--- src/rtl/uart_pkg.sv ---
// rtl/uart_pkg.sv - shared UART receive constants and state encoding
package uart_pkg;
  localparam int UART_DATA_BITS = 8;
  localparam int BYTES_PER_WORD = 4;

  typedef enum logic [1:0] {
    ST_IDLE,
    ST_START,
    ST_DATA,
    ST_STOP
  } rx_state_t;
endpackage

--- src/rtl/uart_rx_byte.sv ---
// rtl/uart_rx_byte.sv - 8N1 byte receiver: input synchronizer, start/data/stop sampling, framing error
module uart_rx_byte
  import uart_pkg::*;
#(
  parameter int CLK_PER_HALF_BIT = 5208
) (
  input  logic                      clk,
  input  logic                      rstn,
  input  logic                      rxd,
  output logic [UART_DATA_BITS-1:0] data,
  output logic                      done,
  output logic                      ferr,
  output logic                      busy
);
  localparam int CW = $clog2(2 * CLK_PER_HALF_BIT);
  localparam logic [CW-1:0] HALF_LAST = CW'(CLK_PER_HALF_BIT - 1);
  localparam logic [CW-1:0] FULL_LAST = CW'(2 * CLK_PER_HALF_BIT - 1);
  localparam int BW = $clog2(UART_DATA_BITS);
  localparam logic [BW-1:0] BIT_LAST = BW'(UART_DATA_BITS - 1);

  rx_state_t                 state;
  rx_state_t                 state_next;
  logic                      sync1;
  logic                      sync2;
  logic                      prev;
  logic [CW-1:0]             cnt;
  logic [BW-1:0]             bit_idx;
  logic [UART_DATA_BITS-1:0] shreg;
  logic                      tick_half;
  logic                      tick_full;

  assign tick_half = (cnt == HALF_LAST);
  assign tick_full = (cnt == FULL_LAST);
  assign data      = shreg;

  // prev trails the synchronized line so a start needs a high-to-low transition;
  // after a framing error the line must return high before the next start.
  always_ff @(posedge clk) begin
    if (!rstn) begin
      sync1 <= 1'b1;
      sync2 <= 1'b1;
      prev  <= 1'b1;
    end else begin
      sync1 <= rxd;
      sync2 <= sync1;
      prev  <= sync2;
    end
  end

  always_ff @(posedge clk) begin
    if (!rstn) state <= ST_IDLE;
    else       state <= state_next;
  end

  always_comb begin
    state_next = state;
    case (state)
      ST_IDLE:  if (prev && !sync2) state_next = ST_START;
      ST_START: if (tick_half) state_next = sync2 ? ST_IDLE : ST_DATA;
      ST_DATA:  if (tick_full && bit_idx == BIT_LAST) state_next = ST_STOP;
      ST_STOP:  if (tick_full) state_next = ST_IDLE;
      default:  state_next = ST_IDLE;
    endcase
  end

  always_comb begin
    done = 1'b0;
    ferr = 1'b0;
    busy = (state != ST_IDLE);
    if (state == ST_STOP && tick_full) begin
      done = sync2;
      ferr = !sync2;
    end
  end

  always_ff @(posedge clk) begin
    if (!rstn) begin
      cnt     <= '0;
      bit_idx <= '0;
      shreg   <= '0;
    end else begin
      if (state == ST_IDLE || state_next != state || tick_full) cnt <= '0;
      else                                                       cnt <= cnt + CW'(1);
      if (state == ST_START)
        bit_idx <= '0;
      else if (state == ST_DATA && tick_full)
        bit_idx <= bit_idx + BW'(1);
      if (state == ST_DATA && tick_full)
        shreg <= {sync2, shreg[UART_DATA_BITS-1:1]};
    end
  end
endmodule

--- src/rtl/uart_rx_word.sv ---
// rtl/uart_rx_word.sv - 32-bit word assembler with valid/ready hold and overrun; UART_RX_TIMEOUT_EN adds inter-byte timeout
module uart_rx_word
  import uart_pkg::*;
#(
  parameter int CLK_PER_HALF_BIT = 5208,
  parameter int TIMEOUT_BITS     = 20
) (
  input  logic        clk,
  input  logic        rstn,
  input  logic        rxd,
  output logic [31:0] rdata,
  output logic        valid,
  input  logic        ready,
  output logic        rx_busy,
  output logic        ferr,
  output logic        overrun
);
  localparam int CNTW = $clog2(BYTES_PER_WORD);
  localparam logic [CNTW-1:0] LAST_BYTE = CNTW'(BYTES_PER_WORD - 1);
  localparam int PW = UART_DATA_BITS * (BYTES_PER_WORD - 1);

  logic [UART_DATA_BITS-1:0] byte_data;
  logic                      byte_done;
  logic                      byte_ferr;
  logic                      byte_busy;
  logic [CNTW-1:0]           byte_cnt;
  logic [PW-1:0]             partial;
  logic                      word_done;
  logic                      timeout;

  uart_rx_byte #(
    .CLK_PER_HALF_BIT(CLK_PER_HALF_BIT)
  ) u_byte (
    .clk (clk),
    .rstn(rstn),
    .rxd (rxd),
    .data(byte_data),
    .done(byte_done),
    .ferr(byte_ferr),
    .busy(byte_busy)
  );

  assign word_done = byte_done && (byte_cnt == LAST_BYTE);
  assign rx_busy   = byte_busy || (byte_cnt != '0);
  assign ferr      = byte_ferr;

`ifdef UART_RX_TIMEOUT_EN
  localparam int TO_CYCLES = TIMEOUT_BITS * 2 * CLK_PER_HALF_BIT;
  localparam int TW = $clog2(TO_CYCLES);
  logic [TW-1:0] idle_cnt;

  always_ff @(posedge clk) begin
    if (!rstn || byte_busy || byte_cnt == '0) idle_cnt <= '0;
    else                                      idle_cnt <= idle_cnt + TW'(1);
  end

  assign timeout = (byte_cnt != '0) && !byte_busy && (idle_cnt == TW'(TO_CYCLES - 1));
`else
  assign timeout = 1'b0;
`endif

  // Bytes shift in from the top so the oldest ends up in the low lane.
  always_ff @(posedge clk) begin
    if (!rstn) begin
      byte_cnt <= '0;
      partial  <= '0;
      rdata    <= '0;
      valid    <= 1'b0;
      overrun  <= 1'b0;
    end else begin
      if (byte_ferr || timeout) begin
        byte_cnt <= '0;
      end else if (byte_done) begin
        byte_cnt <= byte_cnt + CNTW'(1);
        partial  <= {byte_data, partial[PW-1:UART_DATA_BITS]};
      end
      if (word_done && (!valid || ready)) begin
        rdata <= {byte_data, partial};
        valid <= 1'b1;
      end else begin
        if (valid && ready) valid <= 1'b0;
        if (word_done)      overrun <= 1'b1;
      end
    end
  end
endmodule
--- config.mk ---
export PLATFORM = asap7
export DESIGN_NAME = uart_rx_word
export DESIGN_NICKNAME = d
export VERILOG_FILES = /design/src/rtl/uart_pkg.sv /design/src/rtl/uart_rx_byte.sv /design/src/rtl/uart_rx_word.sv
export SDC_FILE = /design/constraint.sdc
export NUM_CORES = 1
export LEC_CHECK = 0
export BUFFER_PORTS_ARGS = -buffer_cell BUFx2_ASAP7_75t_R
export CAP_MARGIN = 20
export CORE_MARGIN = 0.5
export CORE_UTILIZATION = 46
export CORNER = TC
export CTS_BUF_LIST = BUFx16f_ASAP7_75t_R
export DETAILED_ROUTE_END_ITERATION = 8
export PLACE_DENSITY_LB_ADDON = 0.08
export SYNTH_ARGS = -nofsm -noshare
export SYNTH_HDL_FRONTEND = slang
export SYNTH_SLANG_ARGS = --single-unit
--- constraint.sdc ---
# times in ps, capacitances in fF
create_clock -name clk -period 430 [get_ports clk]
set_input_delay 21.5 -clock clk [delete_from_list [all_inputs] [get_ports clk]]
set_output_delay 21.5 -clock clk [all_outputs]
set_load 2 [all_outputs]
--- asap7_excerpts/config.mk ---
# Excerpt of asap7/config.mk
# A value set with ?= is a default, which the design's own settings replace.
export DONT_USE_CELLS          = *x1p*_ASAP7* *xp*_ASAP7*
export DONT_USE_CELLS          += SDF* ICG*
export IO_PLACER_H             ?= M4
export IO_PLACER_V             ?= M5
export PLACE_DENSITY ?= 0.60
export MIN_ROUTING_LAYER       ?= M2
export MIN_CLK_ROUTING_LAYER   ?= M4
export MAX_ROUTING_LAYER       ?= M7
--- asap7_excerpts/tech.lef ---
# Excerpt of asap7/lef/asap7_tech_1x_201209.lef
LAYER M2
  TYPE ROUTING ;
  DIRECTION HORIZONTAL ;
  WIDTH 0.018 ;
  PITCH 0.045 0.036 ;
END M2
LAYER M3
  TYPE ROUTING ;
  DIRECTION VERTICAL ;
  PITCH 0.036 ;
  WIDTH 0.018 ;
END M3
LAYER M4
  TYPE ROUTING ;
  DIRECTION HORIZONTAL ;
  PITCH 0.048 ;
  WIDTH 0.024 ;
END M4
LAYER M5
  TYPE ROUTING ;
  DIRECTION VERTICAL ;
  PITCH 0.048 ;
  WIDTH 0.024 ;
END M5
LAYER M6
  TYPE ROUTING ;
  DIRECTION HORIZONTAL ;
  PITCH 0.064 ;
  WIDTH 0.032 ;
END M6
LAYER M7
  TYPE ROUTING ;
  DIRECTION VERTICAL ;
  PITCH 0.064 ;
  WIDTH 0.032 ;
  TYPE ROUTING ;
  DIRECTION VERTICAL ;
END M7
# Excerpt of asap7/lef/asap7sc7p5t_28_R_1x_220121a.lef
SITE asap7sc7p5t
  CLASS CORE ;
  SIZE 0.054 BY 0.270 ;
END asap7sc7p5t
--- asap7_excerpts/setRC.tcl ---
# Excerpt of asap7/setRC.tcl
# kohm/um and fF/um, for estimates until the routed wires are extracted.
set_layer_rc -layer M2 -resistance 4.62311E-02 -capacitance 1.84542E-01
set_layer_rc -layer M3 -resistance 3.63251E-02 -capacitance 1.53955E-01
set_layer_rc -layer M4 -resistance 2.03083E-02 -capacitance 1.89434E-01
set_layer_rc -layer M5 -resistance 1.93005E-02 -capacitance 1.71593E-01
set_layer_rc -layer M6 -resistance 1.18619E-02 -capacitance 1.76146E-01
set_layer_rc -layer M7 -resistance 1.25311E-02 -capacitance 1.47030E-01
set_wire_rc -signal -resistance 3.23151E-02 -capacitance 1.73323E-01
set_wire_rc -clock -resistance 5.13971E-02 -capacitance 1.44549E-01
--- asap7_excerpts/cells.lib ---
/* An excerpt, not the whole library; the values are those that the flow read. Cells: for some kinds
   of gate, the type with the most total area after synthesis (run 1). It also covers part of the
   worst setup path after synthesis (run 1). Some of that path's arcs have their delay table, in
   full. Where several tables fit an arc's edges, the slowest sets its delay; tables that set no
   delay on this path are left out. Further tables are examples, with their first few index points
   only. All files have the units and conditions of the first. Other cells, attributes and tables
   are omitted. */
/* asap7/lib/NLDM/asap7sc7p5t_INVBUF_RVT_TT_nldm_220122.lib.gz */
library (asap7sc7p5t_INVBUF_RVT_TT_nldm_211120) {
  delay_model : table_lookup;
  capacitive_load_unit (1,ff);
  leakage_power_unit : "1pW";
  time_unit : "1ps";
  voltage_unit : "1V";
  nom_temperature : 25;
  nom_voltage : 0.7;
  operating_conditions (PVT_0P7V_25C) {
    process : 1;
    temperature : 25;
    voltage : 0.7;
  }
  cell (INVx1_ASAP7_75t_R) {
    area : 0.04374;
    leakage_power () {
      value : 51.1588;
    }
    pin (Y) {
      direction : output;
      function : "!A";
    }
    pin (A) {
      direction : input;
      capacitance : 0.619928;
    }
  }
}
/* asap7/lib/NLDM/asap7sc7p5t_OA_RVT_TT_nldm_211120.lib.gz */
library (asap7sc7p5t_OA_RVT_TT_nldm_211120) {
  lu_table_template (delay_template_7x7_x1) {
    variable_1 : input_net_transition;
    variable_2 : total_output_net_capacitance;
  }
  power_lut_template (power_template_7x7_x1) {
    variable_1 : input_transition_time;
    variable_2 : total_output_net_capacitance;
  }
  cell (OA211x2_ASAP7_75t_R) {
    area : 0.11664;
    leakage_power () {
      value : 158.446;
    }
    pin (Y) {
      direction : output;
      function : "(A1 * B * C) + (A2 * B * C)";
      timing () {
        related_pin : "B";
        timing_sense : positive_unate;
        timing_type : combinational;
        when : "(A1 * !A2 * C)";
        cell_rise (delay_template_7x7_x1) {
          index_1 ("5, 10, 20, 40, 80, 160, 320");
          index_2 ("1.44, 2.88, 5.76, 11.52, 23.04, 46.08, 92.16");
          values ( \
            "26.8818, 31.0281, 37.9467, 50.1632, 73.3095, 118.95, 209.947", \
            "28.1596, 32.3016, 39.224, 51.4423, 74.5994, 120.24, 211.237", \
            "30.5514, 34.6914, 41.607, 53.8302, 76.9886, 122.632, 213.629", \
            "35.2752, 39.3389, 46.2939, 58.5393, 81.6918, 127.335, 218.341", \
            "41.9264, 46.1961, 53.2508, 65.6439, 88.9359, 134.556, 225.561", \
            "51.2386, 55.7007, 62.8966, 75.3575, 98.6888, 144.629, 235.633", \
            "61.6495, 66.6284, 74.2375, 86.9493, 110.284, 155.894, 247.075" \
          );
        }
      }
      internal_power () {
        related_pin : "C";
        when : "(!A1 * A2 * B)";
        rise_power (power_template_7x7_x1) {
          index_1 ("5, 10");
          index_2 ("1.44, 2.88, 5.76");
          values ( \
            "0.182451, 0.188444, 0.196101", \
            "0.18054, 0.186668, 0.194851" \
          );
        }
      }
    }
    pin (A1) {
      direction : input;
      capacitance : 0.488092;
    }
    pin (A2) {
      direction : input;
      capacitance : 0.516908;
    }
    pin (B) {
      direction : input;
      capacitance : 0.393812;
    }
    pin (C) {
      direction : input;
      capacitance : 0.404454;
    }
  }
}
/* asap7/lib/NLDM/asap7sc7p5t_SEQ_RVT_TT_nldm_220123.lib */
library (asap7sc7p5t_SEQ_RVT_TT_nldm_220123) {
  lu_table_template (delay_template_7x7) {
    variable_1 : input_net_transition;
    variable_2 : total_output_net_capacitance;
  }
  power_lut_template (passive_power_template_7x1) {
    variable_1 : input_transition_time;
  }
  cell (DFFHQNx1_ASAP7_75t_R) {
    area : 0.2916;
    leakage_power () {
      value : 229.737;
    }
    pin (QN) {
      direction : output;
      function : "IQN";
      timing () {
        related_pin : "CLK";
        timing_sense : non_unate;
        timing_type : rising_edge;
        cell_fall (delay_template_7x7) {
          index_1 ("5, 10, 20, 40, 80, 160, 320");
          index_2 ("0.72, 1.44, 2.88, 5.76, 11.52, 23.04, 46.08");
          values ( \
            "45.3965, 50.6291, 58.9449, 71.3712, 92.0028, 130.155, 205.035", \
            "47.1353, 52.3665, 60.6831, 73.1098, 93.7363, 131.906, 206.78", \
            "50.4067, 55.6394, 63.9543, 76.3841, 97.0178, 135.181, 210.049", \
            "56.0443, 61.2689, 69.5821, 82.014, 102.663, 140.816, 215.688", \
            "63.7522, 69.0054, 77.3232, 89.7627, 110.403, 148.556, 223.446", \
            "74.2208, 79.4393, 87.7537, 100.194, 120.85, 159.017, 233.905", \
            "88.24, 93.4425, 101.744, 114.199, 134.848, 173.039, 247.907" \
          );
        }
      }
    }
    pin (CLK) {
      direction : input;
      capacitance : 0.474736;
      internal_power () {
        when : "(!D * !QN)";
        fall_power (passive_power_template_7x1) {
          index_1 ("5, 10");
          values ( \
            "0.573837, 0.570405" \
          );
        }
      }
    }
    pin (D) {
      direction : input;
      capacitance : 0.558822;
    }
    ff (IQN,IQNN) {
      clocked_on : "CLK";
      next_state : "!D";
    }
  }
}
/* asap7/lib/NLDM/asap7sc7p5t_SIMPLE_RVT_TT_nldm_211120.lib.gz */
library (asap7sc7p5t_SIMPLE_RVT_TT_nldm_211120) {
  cell (NAND2x1_ASAP7_75t_R) {
    area : 0.08748;
    leakage_power () {
      value : 91.2355;
    }
    pin (Y) {
      direction : output;
      function : "(!A) + (!B)";
    }
    pin (A) {
      direction : input;
      capacitance : 0.990183;
    }
    pin (B) {
      direction : input;
      capacitance : 0.990331;
    }
  }
}
# Cells and area after synthesis (run 1), for the excerpt's cell types
[synth_cells_by_type] cell="DFFHQNx1" n=90 area_um2=26.244
[synth_cells_by_type] cell="OA211x2" n=66 area_um2=7.698
[synth_cells_by_type] cell="NAND2x1" n=77 area_um2=6.736
[synth_cells_by_type] cell="INVx1" n=79 area_um2=3.455
[synth_cells_by_type] cell="types not in the excerpt (22)" n=103 area_um2=10.643
[synth_cells_by_type] cell="all cells" n=415 area_um2=54.777

# Cell delays on the worst setup path before layout (run 1)
# OpenSTA, ideal clock, no wires.
[synth_path_start] path_type="flip-flop to flip-flop" launch_clk_at_ps=0.0
[synth_path_arcs] cell="DFFHQNx1" arc="CLK -> QN" edges="rise -> fall" input_transition_ps=0.0 fanout=6 load_fF=4.09 arc_delay_ps=62.4
[synth_path_arcs] cell="OR4x1" arc="A -> Y" edges="fall -> fall" input_transition_ps=42.6 fanout=3 load_fF=2.09 arc_delay_ps=48.2
[synth_path_arcs] cell="OR5x1" arc="E -> Y" edges="fall -> fall" input_transition_ps=23.8 fanout=6 load_fF=3.63 arc_delay_ps=63.9
[synth_path_arcs] cell="OR5x1" arc="A -> Y" edges="fall -> fall" input_transition_ps=36.6 fanout=1 load_fF=1.20 arc_delay_ps=47.1
[synth_path_arcs] cell="BUFx6f" arc="A -> Y" edges="fall -> fall" input_transition_ps=19.9 fanout=10 load_fF=12.87 arc_delay_ps=28.0
[synth_path_arcs] cell="BUFx12f" arc="A -> Y" edges="fall -> fall" input_transition_ps=19.4 fanout=10 load_fF=9.90 arc_delay_ps=23.1
[synth_path_arcs] cell="NAND2x1" arc="B -> Y" edges="fall -> rise" input_transition_ps=11.3 fanout=1 load_fF=0.39 arc_delay_ps=9.2
[synth_path_arcs] cell="OA211x2" arc="B -> Y" edges="rise -> rise" input_transition_ps=14.8 fanout=1 load_fF=0.56 arc_delay_ps=26.8
[synth_path_end] t_arrival_ps=308.7 required_time_ps=409.9 setup_slack_ps=101.2

==> impl_metrics.prom, run 1 <==
# TYPE chip_impl_metric gauge
chip_impl_metric{name="drt_drc_violations_left",unit=""} 0
chip_impl_info{name="timing.rr.end",value="rdata[14]"} 1
chip_impl_metric{name="fin_tns_setup",unit="ps"} 0
chip_impl_metric{name="timing.final.crit_period",unit="ps"} 365
chip_impl_metric{name="placed_cells_incl_taps",unit=""} 513
chip_impl_metric{name="ir_worst_vdd",unit="uV"} 4230
chip_impl_info{name="crit_top_cell",value="OR5x1_ASAP7_75t_R"} 1
chip_impl_metric{name="via_count",unit=""} 3358
chip_impl_metric{name="grt_overflow_total",unit=""} 0
chip_impl_metric{name="h-tree-depth",unit=""} 3
chip_impl_metric{name="syn_nets",unit=""} 419
chip_impl_metric{name="register_area_share_after_synthesis",unit=""} 0.479
chip_impl_metric{name="dr_wl_m3",unit="um"} 358
chip_impl_metric{name="num_antenna_cells",unit=""} 0
chip_impl_metric{name="max_stage_delay_on_crit_path",unit="ps"} 68
chip_impl_info{name="timing.critical_path.cells",value="OR4x1 > OR5x1 > OR5x1 > BUFx6f > NAND2x1 > OA211x2"} 1
chip_impl_metric{name="post-place-ws",unit="ps"} 65.7
chip_impl_info{name="synth_comb_area_leader",value="simple AND/OR/NAND/NOR gates"} 1
chip_impl_metric{name="max_slew.worst_pin.slew",unit="ps"} 155
chip_impl_metric{name="total_number_of_nets_in_the_final_design",unit=""} 449
chip_impl_metric{name="slew_headroom",unit=""} 0.515
chip_impl_metric{name="combinationalPowerShare",unit=""} 0.013
chip_impl_metric{name="power.clock.fraction",unit=""} 0.484
chip_impl_metric{name="worst-r2r-setup-slack",unit="ps"} 65
chip_impl_metric{name="yosys.area_share.xor_xnor",unit=""} 0.0176
chip_impl_metric{name="placement.io_buffers",unit=""} 39
chip_impl_metric{name="post_synthesis_compound_gate_area_fraction",unit=""} 0.170
chip_impl_metric{name="fmax",unit="GHz"} 2.74
chip_impl_info{name="yosys.area.top_type",value="DFFHQNx1_ASAP7_75t_R"} 1
chip_impl_metric{name="die_height",unit="um"} 11.9
chip_impl_metric{name="grt_first_pass_wirelength",unit="um"} 1400
chip_impl_info{name="grt_setup_unrepaired",value="false"} 1
chip_impl_metric{name="finalNonFillerCells",unit=""} 529
chip_impl_info{name="ys_top_cells_by_area",value="DFFHQNx1_ASAP7_75t_R (48%), OA211x2_ASAP7_75t_R (14%), NAND2x1_ASAP7_75t_R (12%)"} 1
chip_impl_metric{name="total_switching_power",unit="uW"} 101
chip_impl_metric{name="intPower",unit="uW"} 400
chip_impl_metric{name="total_die_area",unit="um^2"} 142
chip_impl_metric{name="ant_nets",unit=""} 0
chip_impl_metric{name="grt_use_total",unit=""} 0.0779
chip_impl_metric{name="dpl_wire_length",unit="um"} 528
chip_impl_info{name="critical_path.startpoint",value="u_byte.cnt[0]"} 1
chip_impl_metric{name="clkLatencyLatePin",unit="ps"} 48
chip_impl_info{name="cts_tree",value="done"} 1
chip_impl_metric{name="cts.path.max_buffers",unit=""} 2
chip_impl_metric{name="timing.clock.skew",unit="ps"} 3.90
chip_impl_metric{name="pwr-share-seq",unit=""} 0.503
chip_impl_metric{name="core",unit="um^2"} 117
chip_impl_metric{name="route.detailed.wl_per_inst",unit="um"} 1.55
chip_impl_metric{name="reported_leakage_power",unit="nW"} 61.0
chip_impl_metric{name="drt-initial-drc-count",unit=""} 134
chip_impl_metric{name="grt_start_max_net_pins",unit=""} 74
chip_impl_info{name="status",value="complete, no violations"} 1
chip_impl_metric{name="cap_violations",unit=""} 0
chip_impl_metric{name="rr_worst_depth",unit=""} 6
chip_impl_metric{name="worst_ep_arrival_time",unit="ps"} 399
chip_impl_metric{name="post_synth_instance_area",unit="um^2"} 54.8
chip_impl_metric{name="final_hold_vios",unit=""} 0
chip_impl_metric{name="worstPathRequired",unit="ps"} 463
chip_impl_info{name="critical_path_class",value="flop to flop"} 1
chip_impl_info{name="slowest_stage_cell_cp",value="DFFHQNx1_ASAP7_75t_R"} 1
chip_impl_metric{name="power_density",unit="nW/um^2"} 8190
chip_impl_metric{name="place.gp.congestion",unit=""} 0.508
chip_impl_metric{name="swShare",unit=""} 0.202
chip_impl_metric{name="clk_pin_slew_worst_paths",unit="ps"} 11
chip_impl_info{name="hp-class",value="input pin to flop"} 1
chip_impl_metric{name="final.period_utilization",unit=""} 0.850
chip_impl_metric{name="vias_per_cell",unit=""} 6.35
chip_impl_metric{name="wirelength",unit="um"} 820
chip_impl_metric{name="synthDistinctLibCells",unit=""} 26
chip_impl_metric{name="clock-sinks",unit=""} 90
chip_impl_info{name="start_kind",value="flop"} 1
chip_impl_metric{name="synthAdderAreaFrac",unit=""} 0
chip_impl_metric{name="hold_path_depth",unit=""} 3
chip_impl_metric{name="timing.critical_path.fanout_max",unit=""} 64
chip_impl_metric{name="drv_slew",unit=""} 0
chip_impl_metric{name="m4_wl_post_dr",unit="um"} 36
chip_impl_metric{name="die_x",unit="um"} 11.9
chip_impl_metric{name="tritoncts.num_buffers",unit=""} 9
chip_impl_info{name="crit_path_end_kind",value="flop"} 1
chip_impl_metric{name="ios",unit=""} 40
chip_impl_metric{name="post-cts-setup-buffer-count",unit=""} 0
chip_impl_info{name="crit_end",value="rdata[14]"} 1
chip_impl_metric{name="timing.final.ws_setup",unit="ps"} 64.6
chip_impl_metric{name="post_synth_and_or_nand_nor_area_fraction",unit=""} 0.222
chip_impl_metric{name="avgSynthCellArea",unit="um^2"} 0.132
chip_impl_metric{name="setup_viol",unit=""} 0
chip_impl_metric{name="synthToLayoutAreaGrowth",unit="%"} 11.7
chip_impl_metric{name="final_layout_size_suffix_gt1_frac",unit=""} 0.327
chip_impl_metric{name="yosys_warnings",unit=""} 1
chip_impl_metric{name="first_global_vias",unit=""} 3199
chip_impl_metric{name="synth_top_area_frac",unit=""} 0.479
chip_impl_info{name="clock-root-buffer",value="BUFx16f_ASAP7_75t_R"} 1
chip_impl_metric{name="floorplan.initialDensity",unit=""} 0.467
chip_impl_metric{name="detailedRoute.firstPassIterationCount",unit=""} 4
chip_impl_metric{name="drt-m2-wl",unit="um"} 399
chip_impl_info{name="worst_r2r_startpoint",value="u_byte.cnt[0]"} 1
chip_impl_metric{name="synth_register_bits",unit=""} 90
chip_impl_metric{name="synthCells",unit=""} 415
chip_impl_metric{name="rows",unit=""} 40
power groups by stage:
stage                     Combinational, mW  Clock [mW]  Sequential, mW
final                               0.00643       0.243           0.252
after global routing                0.00696       0.253           0.252
after global placement              0.00638           0           0.258
after detailed placement            0.00635           0           0.258
after CTS                           0.00651       0.246           0.252
after floorplan                     0.00610           0           0.258
per-layer routing:
layer  track usage  vias to the layer above  share of wire
M1               -                     1421              -
M2           0.197                     1796           0.49
M3           0.135                      107           0.44
M4          0.0188                       34          0.044
M5          0.0347                        0          0.030
M6               0                        0              0
M7               0                        -              0
cells in the mapped netlist:
cell	n
OR2x2_ASAP7_75t_R	7
OR4x1_ASAP7_75t_R	9
AOI211x1_ASAP7_75t_R	1
OAI22x1_ASAP7_75t_R	1
AOI21x1_ASAP7_75t_R	3
BUFx3_ASAP7_75t_R	6
OA211x2_ASAP7_75t_R	66
XOR2x2_ASAP7_75t_R	5
OAI21x1_ASAP7_75t_R	4
NAND2x1_ASAP7_75t_R	77
XNOR2x2_ASAP7_75t_R	1
AND2x2_ASAP7_75t_R	6
DFFHQNx1_ASAP7_75t_R	90
OR5x1_ASAP7_75t_R	7
AO21x1_ASAP7_75t_R	2
BUFx6f_ASAP7_75t_R	1
AND3x1_ASAP7_75t_R	11
AND5x1_ASAP7_75t_R	2
OR3x1_ASAP7_75t_R	7
OA21x2_ASAP7_75t_R	2
BUFx12f_ASAP7_75t_R	3
AND4x1_ASAP7_75t_R	3
INVx1_ASAP7_75t_R	79
AO32x1_ASAP7_75t_R	1
BUFx2_ASAP7_75t_R	16
NOR2x1_ASAP7_75t_R	5
placed cells by master (no fill, tap or decap):
master / n
AO32x1_ASAP7_75t_R: 1
XOR2x2_ASAP7_75t_R: 5
AOI211x1_ASAP7_75t_R: 1
OR3x1_ASAP7_75t_R: 7
OR5x1_ASAP7_75t_R: 7
INVx2_ASAP7_75t_R: 6
OA211x2_ASAP7_75t_R: 66
OAI21x1_ASAP7_75t_R: 4
BUFx2_ASAP7_75t_R: 40
INVx1_ASAP7_75t_R: 79
BUFx6f_ASAP7_75t_R: 2
AND2x2_ASAP7_75t_R: 6
XNOR2x2_ASAP7_75t_R: 1
BUFx3_ASAP7_75t_R: 3
OR2x2_ASAP7_75t_R: 7
AND4x1_ASAP7_75t_R: 3
DFFHQNx1_ASAP7_75t_R: 90
AND5x1_ASAP7_75t_R: 2
NOR2x1_ASAP7_75t_R: 5
OR4x1_ASAP7_75t_R: 9
NAND2x1_ASAP7_75t_R: 77
AO21x1_ASAP7_75t_R: 2
OAI22x1_ASAP7_75t_R: 1
OA21x2_ASAP7_75t_R: 2
AOI21x1_ASAP7_75t_R: 3
BUFx16f_ASAP7_75t_R: 9
AND3x1_ASAP7_75t_R: 11
state kept, by name, summed over array words and instances (netlist names), 2 cells and up:
| signal | flops |
|---|---|
| byte_cnt | 2 |
| partial | 24 |
| rdata | 32 |
| u_byte.bit_idx | 3 |
| u_byte.cnt | 14 |
| u_byte.data | 8 |
| u_byte.state | 2 |
stage by stage:
stage          instance area (um^2)  total power, mW   util  hold slack, ps
2_1_floorplan                  54.8            0.264      -            31.6
3_5_place_dp                   57.9            0.264  0.494            46.5
5_1_grt                        61.2            0.512  0.522            3.57
4_1_cts                        61.2            0.504  0.522            2.19
6_report                       61.2            0.501  0.522            3.52
3_3_place_gp                   57.9            0.264  0.494            46.4
logic make-up after synthesis:
kind of cell / after synthesis
simple gates: 134
buf+inv: 105
flops: 90
compound gates: 80
xor+xnor: 6
layout make-up:
cell class / count / area [um^2]
flip-flops and latches: 90 / 26.2
repair buffers: 45 / 3.47
clock buffers: 9 / 2.89
well taps: 80 / 2.33
clock inverters: 6 / 0.350
multi-input cells: 220 / 22.5
inverters: 79 / 3.46
fillers: 622 / 56.0
timing repair:
item,CTS,global route
resized for setup,0,0
setup endpoints to repair,0,0
endpoints found under the hold margin,1,0
hold buffers,1,0
worst min path at each step:
| stage | start | end | slack (ps) |
|---|---|---|---|
| 5_1_grt | ready | overrun | 4 |
| 3_3_place_gp | u_byte.sync1 | u_byte.sync2 | 46 |
| 3_5_place_dp | u_byte.sync1 | u_byte.sync2 | 46 |
| 2_1_floorplan | rxd | u_byte.sync1 | 32 |
| 4_1_cts | ready | overrun | 2 |
| 6_report | ready | overrun | 4 |
worst max-delay path, delay by kind of cell, from the launching register on:
family          cells  cell delay (ps)
buf+inv             1               44
compound gates      1               30
flops               1               68
simple gates        4              190
Power figures use the tool's default switching activity.
==> inputs of run 2 (changes only) <==
clock period = 310 ps   (was 430 ps; I/O delays follow)
==> run 2 against run 1 <==
- the run now ends with setup timing unresolved
- first-iteration DRC count is 8.2% higher
- sequential power grew 38%
- combinational power rose by 63%
- largest cell class unchanged
- largest power group is now clock
- highest routed layer unchanged
==> impl_metrics.prom, run 2 (same netlist as run 1, synthesis figures left out) <==
# TYPE chip_impl_metric gauge
chip_impl_metric{name="ir_worst_vdd",unit="uV"} 6490
chip_impl_info{name="cts_tree",value="done"} 1
chip_impl_metric{name="worstPathRequired",unit="ps"} 345
chip_impl_metric{name="total_number_of_nets_in_the_final_design",unit=""} 479
chip_impl_metric{name="timing.final.crit_period",unit="ps"} 314
chip_impl_metric{name="grt_first_pass_wirelength",unit="um"} 1430
chip_impl_metric{name="detailedRoute.firstPassIterationCount",unit=""} 3
chip_impl_metric{name="setup_viol",unit=""} 21
chip_impl_metric{name="ant_nets",unit=""} 0
chip_impl_info{name="max_flop_register",value="rdata"} 1
chip_impl_metric{name="h-tree-depth",unit=""} 3
chip_impl_metric{name="place.gp.congestion",unit=""} 0.510
chip_impl_metric{name="fillers",unit=""} 606
chip_impl_metric{name="cts.path.max_buffers",unit=""} 2
chip_impl_metric{name="die_x",unit="um"} 11.9
chip_impl_metric{name="core",unit="um^2"} 117
chip_impl_info{name="violations",value="setup timing"} 1
chip_impl_metric{name="slew_headroom",unit=""} 0.518
chip_impl_metric{name="die_height",unit="um"} 11.9
chip_impl_metric{name="final.period_utilization",unit=""} 1.01
chip_impl_metric{name="synthToLayoutAreaGrowth",unit="%"} 17.5
chip_impl_metric{name="worst-r2r-setup-slack",unit="ps"} -4
chip_impl_metric{name="drt-initial-drc-count",unit=""} 145
chip_impl_metric{name="drt-m2-wl",unit="um"} 411
chip_impl_metric{name="total_die_area",unit="um^2"} 142
chip_impl_info{name="start_kind",value="flop"} 1
chip_impl_metric{name="max_slew.worst_pin.slew",unit="ps"} 154
chip_impl_metric{name="placed_cells_incl_taps",unit=""} 536
chip_impl_info{name="reg.largest.list",value="rdata: 32 flops, partial: 24 flops, u_byte.cnt: 14 flops"} 1
chip_impl_metric{name="clk_pin_slew_worst_paths",unit="ps"} 11
chip_impl_metric{name="finalNonFillerCells",unit=""} 557
chip_impl_metric{name="drv_slew",unit=""} 0
chip_impl_metric{name="multi_input_area",unit="um^2"} 22.5
chip_impl_metric{name="placement.io_buffers",unit=""} 39
chip_impl_metric{name="tritoncts.num_buffers",unit=""} 9
chip_impl_metric{name="report.power.total",unit="uW"} 715
chip_impl_metric{name="grt_overflow_total",unit=""} 0
chip_impl_metric{name="reported_leakage_power",unit="nW"} 68.9
chip_impl_metric{name="fmax",unit="GHz"} 3.19
chip_impl_metric{name="cap_violations",unit=""} 0
chip_impl_metric{name="first_global_vias",unit=""} 3178
chip_impl_metric{name="floorplan.initialDensity",unit=""} 0.467
chip_impl_metric{name="drt_drc_violations_left",unit=""} 0
chip_impl_metric{name="grt_start_max_net_pins",unit=""} 74
chip_impl_metric{name="wirelength",unit="um"} 852
chip_impl_metric{name="rows",unit=""} 40
chip_impl_metric{name="timing.clock.skew",unit="ps"} 4.22
chip_impl_info{name="clock-root-buffer",value="BUFx16f_ASAP7_75t_R"} 1
chip_impl_info{name="crit_path_end_kind",value="flop"} 1
chip_impl_info{name="most_frequent_cells_in_the_layout",value="DFFHQNx1_ASAP7_75t_R (90), INVx1_ASAP7_75t_R (79), NAND2x1_ASAP7_75t_R (77)"} 1
chip_impl_info{name="top_signal_layer_used",value="M5"} 1
chip_impl_metric{name="final_hold_vios",unit=""} 0
chip_impl_metric{name="ios",unit=""} 40
chip_impl_metric{name="route.detailed.wl_per_inst",unit="um"} 1.53
chip_impl_info{name="critical_path_class",value="flop to flop"} 1
chip_impl_metric{name="num_antenna_cells",unit=""} 0
chip_impl_metric{name="flip_flop_count_of_the_largest_register_all_copies_and_words_added",unit=""} 32
chip_impl_metric{name="vias_per_cell",unit=""} 6.31
chip_impl_metric{name="dr_wl_m3",unit="um"} 372
chip_impl_metric{name="final-seq-area",unit="um^2"} 26.2
chip_impl_info{name="status",value="finished with violations"} 1
chip_impl_metric{name="m4_wl_post_dr",unit="um"} 38
chip_impl_info{name="hp-class",value="input pin to flop"} 1
chip_impl_metric{name="worst_ep_arrival_time",unit="ps"} 348
chip_impl_metric{name="dpl_wire_length",unit="um"} 567
chip_impl_metric{name="clkLatencyLatePin",unit="ps"} 48
chip_impl_info{name="layout_commonest_cell",value="DFFHQNx1_ASAP7_75t_R"} 1
chip_impl_info{name="grt_setup_unrepaired",value="true"} 1
chip_impl_metric{name="grt_use_total",unit=""} 0.0791
chip_impl_metric{name="timing.critical_path.fanout_max",unit=""} 29
chip_impl_metric{name="timing.final.ws_setup",unit="ps"} -3.81
chip_impl_metric{name="via_count",unit=""} 3515
chip_impl_metric{name="power_density",unit="nW/um^2"} 11100
chip_impl_metric{name="final_layout_size_suffix_gt1_frac",unit=""} 0.369
chip_impl_metric{name="clock-sinks",unit=""} 90
==> run 2: cell types whose count changed in the layout (fill, tap and decap cells not counted) <==
cell	before	now
BUFx3_ASAP7_75t_R	3	25
BUFx6f_ASAP7_75t_R	2	7
INVx2_ASAP7_75t_R	6	2
BUFx2_ASAP7_75t_R	40	42
BUFx10_ASAP7_75t_R	0	1
BUFx16f_ASAP7_75t_R	9	10
INVx3_ASAP7_75t_R	0	1
OR5x1_ASAP7_75t_R	7	6
OR5x2_ASAP7_75t_R	0	1
==> run 2: worst paths after layout <==
check                start      endpoint  depth (start not counted)
max          u_byte.cnt[3]     rdata[24]                          6
min                   rstn   byte_cnt[0]                          3
max reg2reg  u_byte.cnt[3]     rdata[24]                          6
min reg2reg   u_byte.sync1  u_byte.sync2                          1
==> run 2: timing repair <==
action / 4_1_cts / 5_1_grt
hold endpoints to repair: 2 / 0
cloned: 0 / 1
setup endpoints to repair: 29 / 36
pin swaps: 0 / 4
hold buffers: 2 / 0
resized for setup: 1 / 3
setup buffers: 1 / 4
==> run 2: where the power goes <==
group	total [mW]	switching [mW]	internal, mW
Clock	0.356	0.132	0.223
Sequential	0.349	0.000452	0.348
Combinational	0.0105	0.00673	0.00369
==> run 2: worst max-delay path, stage by stage, from the launching register on <==
cell                  delay (ps)
DFFHQNx1_ASAP7_75t_R          52
OR4x1_ASAP7_75t_R             44
OR5x1_ASAP7_75t_R             57
OR5x2_ASAP7_75t_R             61
BUFx10_ASAP7_75t_R            35
NAND2x1_ASAP7_75t_R           16
OA211x2_ASAP7_75t_R           28
==> run 2: stage by stage <==
step           worst slack (ps)  cell area (um^2)  utilization  setup TNS, ps  hold WS [ps]
4_1_cts                   -4.45              63.9        0.545          -53.0          4.37
5_1_grt                   -13.4              64.4        0.549           -334          7.19
3_5_place_dp              -7.78              60.1        0.513           -101          42.0
3_3_place_gp              -2.08              60.1        0.513          -18.6          41.9
6_report                  -3.81              64.4        0.549          -48.5          5.18
2_1_floorplan             -13.6              55.0            -           -378          25.6
==> run 2: area by class of cell <==
class	count	share of cell area
Sequential cell	90	0.408
Multi-Input combinational cell	220	0.349
Timing Repair Buffer	75	0.101
Inverter	79	0.0537
Clock buffer	10	0.0498
Tap cell	80	0.0362
Clock inverter	3	0.00294
==> run 2: layer usage <==
metal	up-vias	GRT usage
M3	115	0.134
M2	1886	0.204
M5	0	0.0359
M4	35	0.0191
M1	1479	-
M7	-	0
M6	0	0
==> inputs of run 3 (changes only) <==
CELL_PAD_IN_SITES_DETAIL_PLACEMENT = 2   (was not set)
CELL_PAD_IN_SITES_GLOBAL_PLACEMENT = 2   (was not set)
CORE_UTILIZATION = 35   (was 46)
GPL_TIMING_DRIVEN = 0   (was not set)
RECOVER_POWER = 25   (was not set)
==> run 3 against run 2 <==
- the flow still finishes with violations (setup timing)
- non-clock buffer count is 15 higher
- first-iteration DRC count decreased by 41%
- sequential power hardly changed
- critical path type unchanged
- largest cell class unchanged
==> impl_metrics.prom, run 3 (same netlist as run 1, synthesis figures left out) <==
# TYPE chip_impl_metric gauge
chip_impl_metric{name="cts.path.max_buffers",unit=""} 2
chip_impl_metric{name="vias_per_cell",unit=""} 6.26
chip_impl_metric{name="clock-sinks",unit=""} 90
chip_impl_metric{name="design_area",unit="um^2"} 68.2
chip_impl_info{name="status",value="finished with violations"} 1
chip_impl_metric{name="timing.final.ws_setup",unit="ps"} -16.2
chip_impl_metric{name="fillers",unit=""} 982
chip_impl_metric{name="finalNonFillerCells",unit=""} 587
chip_impl_info{name="cts_tree",value="done"} 1
chip_impl_metric{name="dpl_wire_length",unit="um"} 778
chip_impl_metric{name="core",unit="um^2"} 154
chip_impl_metric{name="grt.m3_usage",unit=""} 0.152
chip_impl_metric{name="max_stage_delay_on_crit_path",unit="ps"} 59
chip_impl_info{name="clock-root-buffer",value="BUFx16f_ASAP7_75t_R"} 1
chip_impl_metric{name="drv_slew",unit=""} 0
chip_impl_info{name="max_flop_register",value="rdata"} 1
chip_impl_metric{name="clk_pin_slew_worst_paths",unit="ps"} 11
chip_impl_metric{name="power_density",unit="nW/um^2"} 10300
chip_impl_metric{name="reported_leakage_power",unit="nW"} 76.9
chip_impl_metric{name="drt_drc_violations_left",unit=""} 0
chip_impl_metric{name="final_layout_size_suffix_gt1_frac",unit=""} 0.426
chip_impl_metric{name="floorplan.initialDensity",unit=""} 0.355
chip_impl_metric{name="num_antenna_cells",unit=""} 0
chip_impl_metric{name="grt_start_max_net_pins",unit=""} 14
chip_impl_metric{name="globalRoutem4Util",unit=""} 0.0192
chip_impl_info{name="grt_setup_unrepaired",value="true"} 1
chip_impl_metric{name="wirelength",unit="um"} 1120
chip_impl_metric{name="route.detailed.wl_per_inst",unit="um"} 1.91
chip_impl_metric{name="finalCoreUtilization",unit=""} 0.442
chip_impl_info{name="worst_r2r_startpoint",value="u_byte.cnt[3]"} 1
chip_impl_metric{name="fmax",unit="GHz"} 3.07
chip_impl_metric{name="via_count",unit=""} 3676
chip_impl_metric{name="final.period_utilization",unit=""} 1.05
chip_impl_metric{name="clkLatencyLatePin",unit="ps"} 49
chip_impl_metric{name="placed_cells_incl_taps",unit=""} 546
chip_impl_metric{name="first_global_vias",unit=""} 3639
chip_impl_info{name="layout_commonest_cell",value="DFFHQNx1_ASAP7_75t_R"} 1
chip_impl_info{name="start_kind",value="flop"} 1
chip_impl_info{name="crit_end",value="rdata[21]"} 1
chip_impl_info{name="grt_most_used_layer",value="M2"} 1
chip_impl_info{name="timing.rr.end",value="rdata[21]"} 1
chip_impl_metric{name="slew_headroom",unit=""} 0.795
chip_impl_info{name="reg.largest.list",value="rdata: 32 flops, partial: 24 flops, u_byte.cnt: 14 flops"} 1
chip_impl_metric{name="timing.clock.skew",unit="ps"} 4.38
chip_impl_info{name="crit_path_end_kind",value="flop"} 1
chip_impl_info{name="slowest_stage_cell_cp",value="OR5x1_ASAP7_75t_R"} 1
chip_impl_info{name="critical_path.startpoint",value="u_byte.cnt[3]"} 1
chip_impl_metric{name="timing.critical_path.fanout_max",unit=""} 10
chip_impl_info{name="violations",value="setup timing"} 1
chip_impl_metric{name="total_number_of_nets_in_the_final_design",unit=""} 494
chip_impl_info{name="crit_top_cell",value="OR5x1_ASAP7_75t_R"} 1
chip_impl_metric{name="grt_use_total",unit=""} 0.0783
chip_impl_metric{name="max_slew.worst_pin.slew",unit="ps"} 65.7
chip_impl_metric{name="place.gp.congestion",unit=""} 0.521
chip_impl_metric{name="drt-initial-drc-count",unit=""} 86
chip_impl_metric{name="die_height",unit="um"} 13.5
chip_impl_metric{name="ir_worst_vdd",unit="uV"} 2920
chip_impl_metric{name="tritoncts.num_buffers",unit=""} 9
chip_impl_metric{name="ant_nets",unit=""} 0
chip_impl_metric{name="rr_worst_depth",unit=""} 7
chip_impl_metric{name="total_die_area",unit="um^2"} 183
chip_impl_metric{name="grt_first_pass_wirelength",unit="um"} 1780
chip_impl_metric{name="die_x",unit="um"} 13.5
chip_impl_metric{name="rows",unit=""} 46
chip_impl_info{name="most_frequent_cells_in_the_layout",value="DFFHQNx1_ASAP7_75t_R (90), INVx1_ASAP7_75t_R (82), OA211x2_ASAP7_75t_R (66)"} 1
chip_impl_metric{name="worstPathRequired",unit="ps"} 344
chip_impl_metric{name="h-tree-depth",unit=""} 3
chip_impl_metric{name="final_hold_vios",unit=""} 0
chip_impl_info{name="min_from",value="rstn"} 1
chip_impl_metric{name="worst_ep_arrival_time",unit="ps"} 360
chip_impl_metric{name="grt_overflow_total",unit=""} 0
chip_impl_info{name="critical_path_class",value="flop to flop"} 1
chip_impl_metric{name="setup_viol",unit=""} 60
chip_impl_info{name="hp-class",value="input pin to flop"} 1
chip_impl_metric{name="detailedRoute.firstPassIterationCount",unit=""} 2
chip_impl_metric{name="worst-r2r-setup-slack",unit="ps"} -16
chip_impl_metric{name="flip_flop_count_of_the_largest_register_all_copies_and_words_added",unit=""} 32
chip_impl_info{name="timing.critical_path.cells",value="OR4x1 > OR5x1 > OR5x1 > BUFx6f > BUFx12f > NAND2x1 > OA211x2"} 1
chip_impl_metric{name="grt.m2_usage",unit=""} 0.180
chip_impl_metric{name="ios",unit=""} 40
chip_impl_metric{name="dpl_cell_area",unit="um^2"} 60.5
chip_impl_metric{name="report.power.total",unit="uW"} 699
chip_impl_metric{name="cap_violations",unit=""} 0
chip_impl_metric{name="timing.final.crit_period",unit="ps"} 326
chip_impl_metric{name="placement.io_buffers",unit=""} 39
chip_impl_metric{name="post-place-ws",unit="ps"} -41.2
chip_impl_metric{name="synthToLayoutAreaGrowth",unit="%"} 24.5
-- run 3: changes by cell type in the layout (fill, tap and decap cells not counted), sizes merged --
cell  previous run  this run
BUF             85        99
INV             82        86
-- run 3: layout make-up --
class,count,area [um^2],share of cell area
tap,92,2.68,0.0393
buffer,26,3.47,0.0509
sequential,90,26.2,0.385
timing repair buffer,64,5.44,0.0797
clock buffer,9,2.89,0.0423
inverter,79,3.46,0.0507
clock inverter,7,0.365,0.00534
multi-input combinational,220,23.7,0.347
-- run 3: what timing repair did --
action | CTS | global route
setup buffers | 13 | 5
resized for setup | 15 | 29
hold buffers | 2 | 0
pin swaps | 8 | 24
endpoints found under the hold margin | 2 | 0
endpoints found under the setup margin | 74 | 77
cloned | 2 | 3
-- run 3: critical path: cells and delay by family, from the launching register on --
| family | cells | cell delay, ps |
|---|---|---|
| flops | 1 | 59 |
| simple gates | 4 | 165 |
| compound gates | 1 | 28 |
| buf+inv | 2 | 53 |
-- run 3: worst min path at each step --
stage / slack (ps) / cells after the start / endpoint
3_3_place_gp: 42 / 2 / u_byte.sync1
3_5_place_dp: 42 / 2 / u_byte.sync1
4_1_cts: 6 / 3 / u_byte.sync1
2_1_floorplan: 26 / 1 / u_byte.sync1
6_report: 7 / 3 / u_byte.state[1]
5_1_grt: 7 / 3 / u_byte.sync1
-- run 3: per-layer routing --
metal | part of all wire | vias up | routed length, um
M7 | 0 | - | 0
M5 | 0.028 | 0 | 31
M3 | 0.49 | 85 | 554
M1 | - | 1512 | -
M4 | 0.033 | 35 | 37
M2 | 0.44 | 2044 | 497
M6 | 0 | 0 | 0
-- run 3: power by group --
group	switching (mW)	total [mW]	internal (mW)
logic	0.00783	0.0130	0.00513
clock network	0.134	0.338	0.203
registers	0.000409	0.349	0.348
-- run 3: metrics by stage --
step | setup TNS, ps | hold slack [ps]
floorplan | -378 | 25.6
global placement | -1729 | 42.1
detailed placement | -1891 | 42.2
CTS | -574 | 6.41
global route | -960 | 6.98
finish | -451 | 7.24
